### config.mk
export PLATFORM = ihp-sg13g2
export DESIGN_NAME = serial_add_ctrl_flat
export DESIGN_NICKNAME = d
export VERILOG_FILES = /design/src/rtl/serial_add_ctrl_if.sv /design/src/rtl/serial_add_ctrl.sv /design/src/flat_wrapper.sv
export SDC_FILE = /design/constraint.sdc
export NUM_CORES = 1
export LEC_CHECK = 0
export ABC_AREA = 1
export CORE_AREA = 17 17 80 83
export CTS_CLUSTER_DIAMETER = 50
export DETAILED_ROUTE_END_ITERATION = 8
export DIE_AREA = 0 0 97 100
export DONT_BUFFER_PORTS = 1
export PLACE_DENSITY_LB_ADDON = 0.25
export RECOVER_POWER = 50
export SLEW_MARGIN = 20
export SYNTH_ARGS = -nofsm -noshare
export SYNTH_HDL_FRONTEND = slang
export SYNTH_SLANG_ARGS = --single-unit
### constraint.sdc
create_clock -name clk_i -period 1.4 [get_ports clk_i]
set_clock_uncertainty 0.1 [all_clocks]
set_input_delay 0.14 -clock clk_i [delete_from_list [all_inputs] [get_ports clk_i]]
set_output_delay 0.14 -clock clk_i [all_outputs]
set_load 0.03 [all_outputs]
### src/rtl/serial_add_ctrl_if.sv
// Handshake and serial-bit bundle between the serial adder controller,
// its upstream shift registers and the issuing master.
interface serial_add_ctrl_if #(
  parameter int WIDTH = 8
);
  logic             start_i;
  logic             carry_in_i;
  logic             a_bit_i;
  logic             b_bit_i;
  logic             load_o;
  logic             shift_en_o;
  logic             busy_o;
  logic             done_o;
  logic [WIDTH-1:0] sum_o;
  logic             carry_o;

  modport master (
    output start_i, carry_in_i,
    output a_bit_i, b_bit_i,
    input  load_o, shift_en_o,
    input  busy_o, done_o,
    input  sum_o, carry_o
  );

  modport slave (
    input  start_i, carry_in_i,
    input  a_bit_i, b_bit_i,
    output load_o, shift_en_o,
    output busy_o, done_o,
    output sum_o, carry_o
  );
endinterface

### src/rtl/serial_add_ctrl.sv
// Sequencer plus bit-serial adder: drives upstream LSB-first shifters,
// adds their bits with a registered carry and deserialises the sum.
module serial_add_ctrl #(
  parameter int WIDTH = 8
) (
  input  logic              clk_i,
  input  logic              rst_n,
  serial_add_ctrl_if.slave  bus
);
  localparam int CW = $clog2(WIDTH + 1);

  localparam logic [2:0] IDLE  = 3'd0;
  localparam logic [2:0] LOAD  = 3'd1;
  localparam logic [2:0] SHIFT = 3'd2;
  localparam logic [2:0] FLUSH = 3'd3;
  localparam logic [2:0] DONE  = 3'd4;

  logic [2:0]       state;
  logic [2:0]       state_nxt;
  logic [CW-1:0]    cnt;
  logic             bit_vld;
  logic             c_q;
  logic [WIDTH-1:0] acc;
  logic [WIDTH-1:0] sum_q;
  logic             carry_q;

  logic             accept;
  logic             last_bit;
  logic             s_bit;
  logic             c_nxt;
  logic [WIDTH-1:0] acc_nxt;

  assign accept   = bus.start_i &&
                    (state == IDLE || state == DONE);
  assign last_bit = (cnt == CW'(WIDTH - 1));

  assign s_bit   = bus.a_bit_i ^ bus.b_bit_i ^ c_q;
  assign c_nxt   = (bus.a_bit_i & bus.b_bit_i) |
                   (bus.a_bit_i & c_q) |
                   (bus.b_bit_i & c_q);
  assign acc_nxt = {s_bit, acc[WIDTH-1:1]};

  always_comb begin
    state_nxt = state;
    unique case (1'b1)
      (state == IDLE):  if (accept) state_nxt = LOAD;
      (state == LOAD):  state_nxt = SHIFT;
      (state == SHIFT): if (last_bit) state_nxt = FLUSH;
      (state == FLUSH): state_nxt = DONE;
      (state == DONE):  state_nxt = accept ? LOAD : IDLE;
      default:          state_nxt = IDLE;
    endcase
  end

  always_ff @(posedge clk_i or negedge rst_n) begin
    if (!rst_n) begin
      state   <= IDLE;
      cnt     <= '0;
      bit_vld <= 1'b0;
    end else begin
      state   <= state_nxt;
      bit_vld <= bus.shift_en_o;
      if (accept)
        cnt <= '0;
      else if (state == SHIFT)
        cnt <= cnt + CW'(1);
    end
  end

  // FLUSH edge consumes the last bit, so publish the post-add values
  always_ff @(posedge clk_i or negedge rst_n) begin
    if (!rst_n) begin
      c_q     <= 1'b0;
      acc     <= '0;
      sum_q   <= '0;
      carry_q <= 1'b0;
    end else begin
      if (accept)
        c_q <= bus.carry_in_i;
      else if (bit_vld)
        c_q <= c_nxt;
      if (bit_vld)
        acc <= acc_nxt;
      if (state == FLUSH) begin
        sum_q   <= acc_nxt;
        carry_q <= c_nxt;
      end
    end
  end

  assign bus.load_o     = (state == LOAD);
  assign bus.shift_en_o = (state == SHIFT);
  assign bus.busy_o     = (state == LOAD) ||
                          (state == SHIFT) ||
                          (state == FLUSH);
  assign bus.done_o     = (state == DONE);
  assign bus.sum_o      = sum_q;
  assign bus.carry_o    = carry_q;
endmodule

### src/flat_wrapper.sv
// flat-port wrapper written by rule: the top's interface ports become plain ports
module serial_add_ctrl_flat 
#(
  parameter int WIDTH = 8
)
  (clk_i, rst_n, bus_start_i, bus_carry_in_i, bus_a_bit_i, bus_b_bit_i, bus_load_o, bus_shift_en_o, bus_busy_o, bus_done_o, bus_sum_o, bus_carry_o);
  serial_add_ctrl_if #(.WIDTH(WIDTH)) bus_i ();
  input  logic clk_i;
  input  logic rst_n;
  input wire logic [$bits(bus_i.start_i)-1:0] bus_start_i;
  input wire logic [$bits(bus_i.carry_in_i)-1:0] bus_carry_in_i;
  input wire logic [$bits(bus_i.a_bit_i)-1:0] bus_a_bit_i;
  input wire logic [$bits(bus_i.b_bit_i)-1:0] bus_b_bit_i;
  output wire logic [$bits(bus_i.load_o)-1:0] bus_load_o;
  output wire logic [$bits(bus_i.shift_en_o)-1:0] bus_shift_en_o;
  output wire logic [$bits(bus_i.busy_o)-1:0] bus_busy_o;
  output wire logic [$bits(bus_i.done_o)-1:0] bus_done_o;
  output wire logic [$bits(bus_i.sum_o)-1:0] bus_sum_o;
  output wire logic [$bits(bus_i.carry_o)-1:0] bus_carry_o;
  assign bus_i.start_i = bus_start_i;
  assign bus_i.carry_in_i = bus_carry_in_i;
  assign bus_i.a_bit_i = bus_a_bit_i;
  assign bus_i.b_bit_i = bus_b_bit_i;
  assign bus_load_o = bus_i.load_o;
  assign bus_shift_en_o = bus_i.shift_en_o;
  assign bus_busy_o = bus_i.busy_o;
  assign bus_done_o = bus_i.done_o;
  assign bus_sum_o = bus_i.sum_o;
  assign bus_carry_o = bus_i.carry_o;
  serial_add_ctrl #(.WIDTH(WIDTH)) u_core (.clk_i(clk_i), .rst_n(rst_n), .bus(bus_i));
endmodule
# Yosys cells after proc, flatten, opt, wreduce, memory -nomap -nowiden
# Cells that the tools add are included.
# word_totals
ff_bits	26
inputBits	6
# classes
n_eq_ne	7
reduce_logical	8
add_sub_neg	1
bitwise_logic	7
n_mux	8
# ops
operator	n
3-bit case mux with 5 select lines	1
4-bit two-way mux	2
3-bit by 2-bit == test with 1-bit output (second input constant)	2
3-bit two-way mux	2
4-bit by 1-bit adder with 4-bit output (second input constant)	1
4-bit by 3-bit == test with 1-bit output (second input constant)	1
2-bit nonzero test	2
1-bit bitwise AND	3
3-bit by 1-bit == test with 1-bit output (second input constant)	1
3-bit == test (second input constant)	1
3-bit zero test	1
1-bit logical OR	3
1-bit two-way mux	3
2-bit by 1-bit inequality test with 1-bit output (second input constant)	1
2-bit inequality test (second input constant)	1
1-bit bitwise OR	2
2-bit AND reduction	1
1-bit bitwise XOR	2
1-bit logical AND	1

# Depth between registers and ports, before layout
# Gate-level depths: netlist (run 1).
# depth
depth_word	5
depth_mapped	6
depth_no_buf	6

# Least setup slack after synthesis (run 1)
# OpenSTA, ideal clock, no wires.
# synth_timing
kind	reg2reg
startpoint	register u_core.state[1]
endpoint	register u_core.cnt[2]
path_slack_ns	0.356
stages_incl_launch_ff	7
t_arrival_ns	0.815
setup_time_ns	0.129
t_required_ns	1.171
n_path_buf	0
cell_sequence	dfrbpq_1 > inv_4 > nor3_2 > nand2_1 > inv_1 > nor2_1 > nor3_1
# synth_via
elab_cells_between_ends	7
classes_between	2 x eq/ne; 1 x mux; 4 x reduce/logical
# synth_rtl
item	line_no	text
from (decl)	serial_add_ctrl.sv:18	logic [2:0] state;
from (signal assigned)	serial_add_ctrl.sv:61	state <= state_nxt;
3-bit by 2-bit == test with 1-bit output	--	
net bus_shift_en_o	flat_wrapper.sv:15	output wire logic [$bits(bus_i.shift_en_o)-1:0] bus_shift_en_o;
2-bit nonzero test (no line)	--	
to (signal assigned)	serial_add_ctrl.sv:66	cnt <= cnt + CW'(1);
to (decl)	serial_add_ctrl.sv:20	logic [CW-1:0] cnt;
# The timed path passes the listed nets, and every way through them passes these cells.
# A chain may end at the register's enable or synchronous reset.

# Worst setup path after layout (run 1)
# layout_timing
startpoint	register u_core.state[2]
endpoint	output port bus_done_o
# layout_via
elab_chain_cells	1
# layout_lines
item	line_no	text
3-bit == test	serial_add_ctrl.sv:96	assign bus.done_o = (state == DONE);
to (decl)	flat_wrapper.sv:17	output wire logic [$bits(bus_i.done_o)-1:0] bus_done_o;
# No other way between the ends.

==> flow_summary.toml, run 1 <==
[layout]
syn_to_final_growth_pct = 6.27
n_antenna_cell = 0
nets = 142
finalNonFillerCells = 137
final_core_util_pct = 57.1
drive_above_1_share_pct = 10.2

[floorplanning]
io_pins = 19
die_w_um = 97
dieArea_um2 = 9700
start_util_pct = 53.7
core_area_um2 = 3770
die_h_um = 100
rows = 16
num_tap_cells = 0

[critical_path]
reg2regPathDepth = 4
worstPathRequired_ns = 1.16
r2r_slack_ns = 0.29
critical_path.max_fanout = 6
critPathArrivalTime_ns = 0.90
crit_type = "register to primary output"
cpLargestDelayFamily = "simple AND/OR/NAND/NOR gates"
cpMaxStageDelayCell = "nor3_1"
r2r_end = "u_core.c_q"
crit_chain = "inv_1 -> nor3_1"
path_buf_inv = 1
cp-end-kind = "primary output"
reg2reg_from = "u_core.state[0]"
worst_setup_path_start_kind = "register"
cpPeakStageDelay_ns = 0.35

[detailed_routing]
ant_nets = 0
drt_wl_total_mm = 3.02
dr.first_iter.drc_count = 63
via_count = 795
dr.pass1.iters = 4
drc = 0
wl_per_cell_um = 22.0
vias_per_cell = 5.80

[logic_synthesis]
ys.flop_type = "dfrbpq_1"
syn-num-nets = 125
yosys.area.top_type_share_pct = 60.4
synth_xor_area_share_pct = 0
netlist_area_um2 = 2030
synth_area_leaders = "dfrbpq_1 60%, nand2_1 6.8%, inv_1 4.3%"
synth_cells = 119
synth_seq_cells = 25
synth_compound_area_share_pct = 8.15
yosys.area_share.simple_pct = 23.2
yosysWarnings = 1
synth_mux_area_share_pct = 0.985
ys_types = 20
yosysMostFrequentCell = "dfrbpq_1"
synth_comb_area_leader = "simple AND/OR/NAND/NOR gates"
synth-seq-area-share_pct = 60.4
synth.largest_area_cell = "dfrbpq_1"
avgSynthCellArea_um2 = 17.0
ys_top_cells_by_count = "25 x dfrbpq_1, 19 x nand2_1, 16 x inv_1"

[sta]
max_freq_ghz = 0.874
slew_violations = 0
rsz0062_at_grt = "false"
finalSetupViolCount = 0
slew_headroom_pct = 82.7
min_period_ns = 1.14
period_share_pct = 81.7
drv_fanout = 0
tns_ns = 0
hold_viol_final = 0
tightestPinTransition_ns = 0.435

[min_path]
min_path_cells = 2
worstHoldStart = "bus_start_i"
whs_endpoint = "u_core.state[0]"
hold_class = "input pin to register"

[clock_network]
cts-root-buf = "buf_2"
cts_buffers = 5
tritoncts = "done"
clkTransAtPathRegs_ns = 0.08
cts_num_sinks = 25
clk_latency_ns = 0.20
cts_buffer_depth = 2
cts_htree_levels = 2

[grt]
grt_antenna_before_repair = 0
grt_overflow = 0
grtUsageTotal_pct = 4.81
grt_max_degree = 26
first_global_vias = 770
grt_pass1_wl_mm = 4.90

[power_and_ir_drop]
ir_drop_v = 0.0124
power_density_nw_per_um2 = 1150
power_leakage_nw = 108

[placed_design]
finalWeightedCongestion = 0.444
port_buffers = 0
dp.cells = 123
hpwl_mm = 2.17

[status]
status = "finished, final reports clean"

[job]
maxCapViolCount = 0
[state kept, by name, indices dropped and copies added (netlist names)]
name and cells:
u_core.bus.carry_o 1, u_core.bus.sum_o 8, u_core.cnt 4, u_core.c_q 1
u_core.acc 7, u_core.state 3, u_core.bit_vld 1
[cell families (layout without fill, tap and decap cells)]
family	after synthesis	after routing
AND/OR/NAND/NOR	55	55
flip-flops	25	25
buffers and inverters	21	39
AO/OA/AOI/OAI	17	17
multiplexers	1	1
[power by group]
part           internal [mW]  switching [mW]
sequential              1.40           0.286
clock                 0.0783           0.147
combinational          0.216           0.342
total                   1.70           0.774
[how the worst max path moves through the flow]
stage | from | to | depth (start not counted)
floorplan | u_core.state[1] | u_core.cnt[2] | 6
global placement | u_core.state[0] | u_core.bus.sum_o[3] | 5
detailed placement | u_core.state[0] | u_core.bus.sum_o[3] | 5
CTS | u_core.state[1] | bus_shift_en_o | 3
global route | u_core.state[1] | bus_shift_en_o | 3
finish | u_core.state[2] | bus_done_o | 2
[final cells by class]
cell class	instances	area (um2)
fillers	219	1620
clock buffers	5	45.4
repair buffers	12	105
flip-flops and latches	25	1220
clock inverters	3	16.3
inverters	19	114
multi-input cells	73	648
[metal layers]
layer / track usage, % / wire (um)
Metal5: 0 / 0
Metal4: 0 / 23
Metal3: 6.68 / 1310
Metal2: 13.6 / 1680
[worst register-to-register path: stages, from the launching register on]
cell,delay [ns]
dfrbpq_1,0.26
nor3_1,0.34
inv_1,0.16
o21ai_1,0.08
o21ai_1,0.07
[cell usage in the layout (no fill, tap or decap), types with 5 or more instances in the layout]
master	n
dfrbpq_1	25
inv_1	20
nand2_1	19
nor2_1	12
buf_1	10
o21ai_1	9
nand3_1	8
nor3_1	7
a21oi_1	6
buf_2	5
[timing repair]
item                      in CTS  in global routing
setup buffers                  0                  0
hold endpoints to repair      26                  0
gates resized for setup        0                  0
hold buffers                   2                  0
[through the flow]
step                      power (mW)  hold slack [ns]  worst slack, ns  area (um2)
after global routing            2.63           0.0104            0.171        2150
after global placement          2.24            0.146            0.353        2040
after CTS                       2.50           0.0311            0.214        2130
after floorplan                 2.12            0.137            0.356        2030
after detailed placement        2.27            0.150            0.286        2040
final                           2.47           0.0302            0.256        2150
Power figures use the tool's default switching activity.
==> run 2, diff against run 1 <==
ABC_AREA = 0   (was 1)
clock period = 1.09 ns   (was 1.4 ns; I/O delays follow)
==> run 2 against run 1 <==
Against the previous run:
- the run now ends with hold timing unresolved
- cell area up 1.5%
- synthesized cell count down 26%
- sequential power up 26%
- worst setup slack worse by 0.17 ns
- clock power up 28%
- die area unchanged
- first-iteration DRC count down 44%
- critical path depth up 1
- combinational power up 26%
- non-clock buffer count up 4
- largest cell class unchanged
==> flow_summary.toml, run 2 <==
[layout]
final_cell_area_um2 = 2190
final_core_util_pct = 57.9
drive_above_1_share_pct = 14.7
nets = 114
num-fill-cells = 194
syn_to_final_growth_pct = 9.55
largest_reg_flops = 8
layout_commonest_cell = "dfrbpq_1"
layout_common_cells = "23 x dfrbpq_1, 17 x mux2_1, 9 x a21oi_1, 9 x buf_1"
finalNonFillerCells = 109
n_antenna_cell = 0

[critical_path]
r2r_slack_ns = 0.14
reg2reg_from = "u_core.state[0]"
crit_type = "register to primary output"
cp-end-kind = "primary output"
critPathArrivalTime_ns = 0.80
critical_path.max_fanout = 7
r2r_end = "u_core.bus.carry_o"
reg2regPathDepth = 4
worstPathRequired_ns = 0.88
worst_setup_path_start_kind = "register"

[job]
maxCapViolCount = 0

[sta]
period_share_pct = 92.4
tightestPinTransition_ns = 0.229
slew_violations = 0
slew_headroom_pct = 90.9
max_freq_ghz = 0.993
finalSetupViolCount = 0
fin_hold_ws_ns = -0.102
hold_viol_final = 25
worst_slack_ns = 0.0830
min_period_ns = 1.01
drv_fanout = 0
tns_ns = 0

[detailed_routing]
drt_wl_total_mm = 2.77
dr.first_iter.drc_count = 35
vias_per_cell = 5.98
via_count = 652
wl_per_cell_um = 25.4
dr.pass1.iters = 4
ant_nets = 0
drc = 0

[status]
violations = "hold timing"
status = "finished with violations"

[power_and_ir_drop]
power_mw = 3.13
power_density_nw_per_um2 = 1430
ir_drop_v = 0.00684
power_leakage_nw = 111

[clock_network]
cts_buffer_depth = 2
clkTransAtPathRegs_ns = 0.07
clk_latency_ns = 0.21
cts_htree_levels = 2
cts-root-buf = "buf_2"
tritoncts = "done"
cts_buffers = 5
cts_num_sinks = 25

[floorplanning]
start_util_pct = 52.9
die_h_um = 100
die_w_um = 97
dieArea_um2 = 9700
core_area_um2 = 3770
num_tap_cells = 0
io_pins = 19
rows = 16

[grt]
grt_overflow = 0
first_global_vias = 735
grt_pass1_wl_mm = 4.58
grtUsageTotal_pct = 4.66
grt_max_degree = 26
grt_antenna_before_repair = 0

[placed_design]
hpwl_mm = 1.95
finalWeightedCongestion = 0.500
port_buffers = 0
dpl-instance-area_um2 = 2000
dp.cells = 92
dp_slack_ns = 0.115

[logic_synthesis]
ys_top_cells_by_count = "25 x dfrbpq_1, 17 x mux2_1, 9 x a21oi_1"
yosysWarnings = 1
yosys.area.top_type_share_pct = 61.4
avgSynthCellArea_um2 = 22.7
synth_area_leaders = "dfrbpq_1 61%, mux2_1 15%, a21oi_1 4.1%"
synth_cells = 88
synth_seq_cells = 25
ys.flop_type = "dfrbpq_1"
ys_types = 23
netlist_area_um2 = 2000
syn-num-nets = 94
synth.largest_area_cell = "dfrbpq_1"
yosysMostFrequentCell = "dfrbpq_1"
synth-seq-area-share_pct = 61.4

[min_path]
hold_class = "input pin to async pin"
[run 2: logic make-up after synthesis]
| group | after synthesis | synth area share [%] |
|---|---|---|
| XOR/XNOR | 2 | 1.45 |
| multiplexers | 17 | 15.5 |
| flip-flops | 25 | 61.4 |
| buffers and inverters | 8 | 4.00 |
| AND/OR/NAND/NOR | 22 | 11.0 |
| AO/OA/AOI/OAI | 14 | 6.73 |
[run 2: layer usage]
layer | vias up | routed length (um) | track usage [%]
Metal3 | 5 | 1270 | 7.06
Metal1 | 368 | - | -
Metal4 | 0 | 24 | 0
Metal5 | - | 0 | 0
Metal2 | 279 | 1470 | 12.4
[run 2: power breakdown]
part	switching, mW	internal [mW]
combinational	0.297	0.406
clock	0.187	0.100
sequential	0.341	1.79
total	0.826	2.30
[run 2: area by class of cell]
class,count,area (um2),share of cell area [%]
inverter,5,32.7,1.49
multi-input combinational,55,700,32.0
sequential,25,1230,56.2
clock inverter,3,16.3,0.747
timing repair buffer,16,163,7.47
clock buffer,5,45.4,2.07
[run 2: how the worst max path moves through the flow]
stage                                from                  end  slack (ns)  cells past startpoint
after global routing      u_core.state[0]       bus_shift_en_o      -0.003                      3
after detailed placement  u_core.state[1]        u_core.cnt[2]        0.12                      3
after CTS                 u_core.state[2]       bus_shift_en_o       0.004                      4
after floorplan           u_core.state[1]       u_core.bit_vld        0.19                      2
after global placement    u_core.state[1]  u_core.bus.sum_o[7]        0.16                      4
final                     u_core.state[0]       bus_shift_en_o        0.08                      3
[run 2: what timing repair did]
| item | 4_1_cts | 5_1_grt |
|---|---|---|
| endpoints found under the hold margin | 32 | 26 |
| setup buffers | 1 | 4 |
| gates resized for setup | 2 | 7 |
| pin swaps | 0 | 1 |
| cloned | 0 | 0 |
| setup endpoints to repair | 3 | 4 |
| hold buffers | 3 | 1 |
[run 2: worst max-delay path: stages (launching register included)]
cell      delay, ns
dfrbpq_1       0.24
nand2b_1       0.12
nor2_1         0.09
buf_2          0.14
==> run 3, diff against run 2 <==
HOLD_SLACK_MARGIN = 0.15   (was not set)
==> run 3 against run 2 <==
Against the previous run:
- the flow still finishes with violations (hold timing)
- hold slack about the same
- global-route usage about the same
- clock power hardly changed
- critical path type unchanged
- critical endpoint unchanged
- largest power group unchanged
- highest routed layer unchanged
==> flow_summary.toml, run 3 (synthesis gave the netlist of run 2 again) <==
[status]
status = "finished with violations"
violations = "hold timing"

[grt]
grt_overflow = 0
grt_pass1_wl_mm = 4.57
grt_max_degree = 26
grt_antenna_before_repair = 0
grtUsageTotal_pct = 4.65
grtUsagemetal4_pct = 0
global_route.peak_usage_layer = "Metal2"
groute.layer.metal3.usage_pct = 7.03
use_metal2_pct = 12.4
first_global_vias = 734

[floorplanning]
die_h_um = 100
num_tap_cells = 0
dieArea_um2 = 9700
start_util_pct = 52.9
die_w_um = 97
rows = 16
io_pins = 19
core_area_um2 = 3770

[placed_design]
finalWeightedCongestion = 0.500
dp_slack_ns = 0.115
dp.cells = 92
port_buffers = 0
hpwl_mm = 1.95
dpl-instance-area_um2 = 2000

[clock_network]
cts_buffer_depth = 2
cts_buffers = 5
tritoncts = "done"
clkTransAtPathRegs_ns = 0.07
clk_latency_ns = 0.21
ctsHoldBuffers = 4
cts-root-buf = "buf_2"
cts_num_sinks = 25
cts_htree_levels = 2

[power_and_ir_drop]
p_comb_share_pct = 22.6
switchingPower_uw = 827
power_mw = 3.13
power_frac_clock_pct = 9.2
ir_drop_v = 0.00687
internal-power_mw = 2.30
swShare_pct = 26.4
power_leakage_nw = 111
p_seq_share_pct = 68.3
power_density_nw_per_um2 = 1430

[sta]
fin_hold_ws_ns = -0.103
min_period_ns = 1.01
slew_headroom_pct = 90.8
drv_fanout = 0
tightestPinTransition_ns = 0.231
max_freq_ghz = 0.993
worst_slack_ns = 0.0834
period_share_pct = 92.3
slew_violations = 0
hold_viol_final = 25
finalSetupViolCount = 0

[layout]
nets = 114
largest_reg_flops = 8
final_core_util_pct = 57.9
layout_commonest_cell = "dfrbpq_1"
finalNonFillerCells = 109
layout_common_cells = "23 x dfrbpq_1, 17 x mux2_1, 9 x a21oi_1, 9 x buf_1"
drive_above_1_share_pct = 14.7
n_antenna_cell = 0
final_cell_area_um2 = 2190
syn_to_final_growth_pct = 9.55

[detailed_routing]
dr.pass1.iters = 4
dr.first_iter.drc_count = 46
vias_per_cell = 5.98
ant_nets = 0
drt_wl_total_mm = 2.77
wl_per_cell_um = 25.4
route.metal4.wl_um = 31
via_count = 652
drc = 0
dr_wl_metal3_mm = 1.26
wl_metal2_mm = 1.47

[critical_path]
worst_setup_path_start_kind = "register"
cp-end-kind = "primary output"
crit_type = "register to primary output"
critPathArrivalTime_ns = 0.80
worstPathRequired_ns = 0.88
critical_path.max_fanout = 7

[job]
maxCapViolCount = 0

[min_path]
hold_class = "input pin to async pin"
==> run 3: worst max-delay path, stage by stage, from the launching register on <==
cell and delay [ns]:
dfrbpq_1 0.24, nand2b_1 0.12, nor2_1 0.09, buf_2 0.14
==> run 3: repair_timing <==
item                       4_1_cts  5_1_grt
resized for setup                2        7
setup buffers                    1        4
setup endpoints to repair        3        4
hold endpoints to repair        34       25
pin swaps                        0        1
==> run 3: final timing paths <==
kind / startpoint / endpoint / slack (ns) / cells past startpoint
setup / recovery: u_core.state[0] / bus_shift_en_o / 0.08 / 3
hold / removal: rst_n / u_core.bus.sum_o[7] / -0.10 / 0
setup reg to reg: u_core.state[0] / u_core.bus.carry_o / 0.14 / 4
hold reg to reg: u_core.acc[1] / u_core.acc[1] / 0.23 / 1
max in group asynchronous: rst_n / u_core.state[2] / 0.97 / 0
min in group clk_i: u_core.acc[1] / u_core.acc[1] / 0.23 / 1
==> run 3: cell type report <==
cell class | count | area [um2]
fill | 194 | 1590
sequential | 25 | 1230
multi-input combinational | 55 | 700
timing repair buffer | 16 | 163
clock buffer | 5 | 45.4
inverter | 5 | 32.7
clock inverter | 3 | 16.3
==> run 3: power by group through the flow <==
stage | clock [mW] | combinational (mW) | sequential, mW
finish | 0.288 | 0.705 | 2.13
global route | 0.336 | 0.783 | 2.18
CTS | 0.296 | 0.673 | 2.15
detailed placement | 0 | 0.645 | 2.17
global placement | 0 | 0.629 | 2.16
floorplan | 0 | 0.568 | 2.09
==> run 3: layer usage <==
layer | up-vias | share of wire [%]
Metal1 | 368 | -
Metal2 | 277 | 53
Metal3 | 7 | 46
Metal4 | 0 | 1.1
Metal5 | - | 0
==> run 3: metrics by stage <==
stage	hold WS [ns]	TNS [ns]
2_1_floorplan	0.106	0
4_1_cts	-0.102	0
3_5_place_dp	0.115	0
3_3_place_gp	0.115	0
6_report	-0.103	0
5_1_grt	-0.136	-0.00318
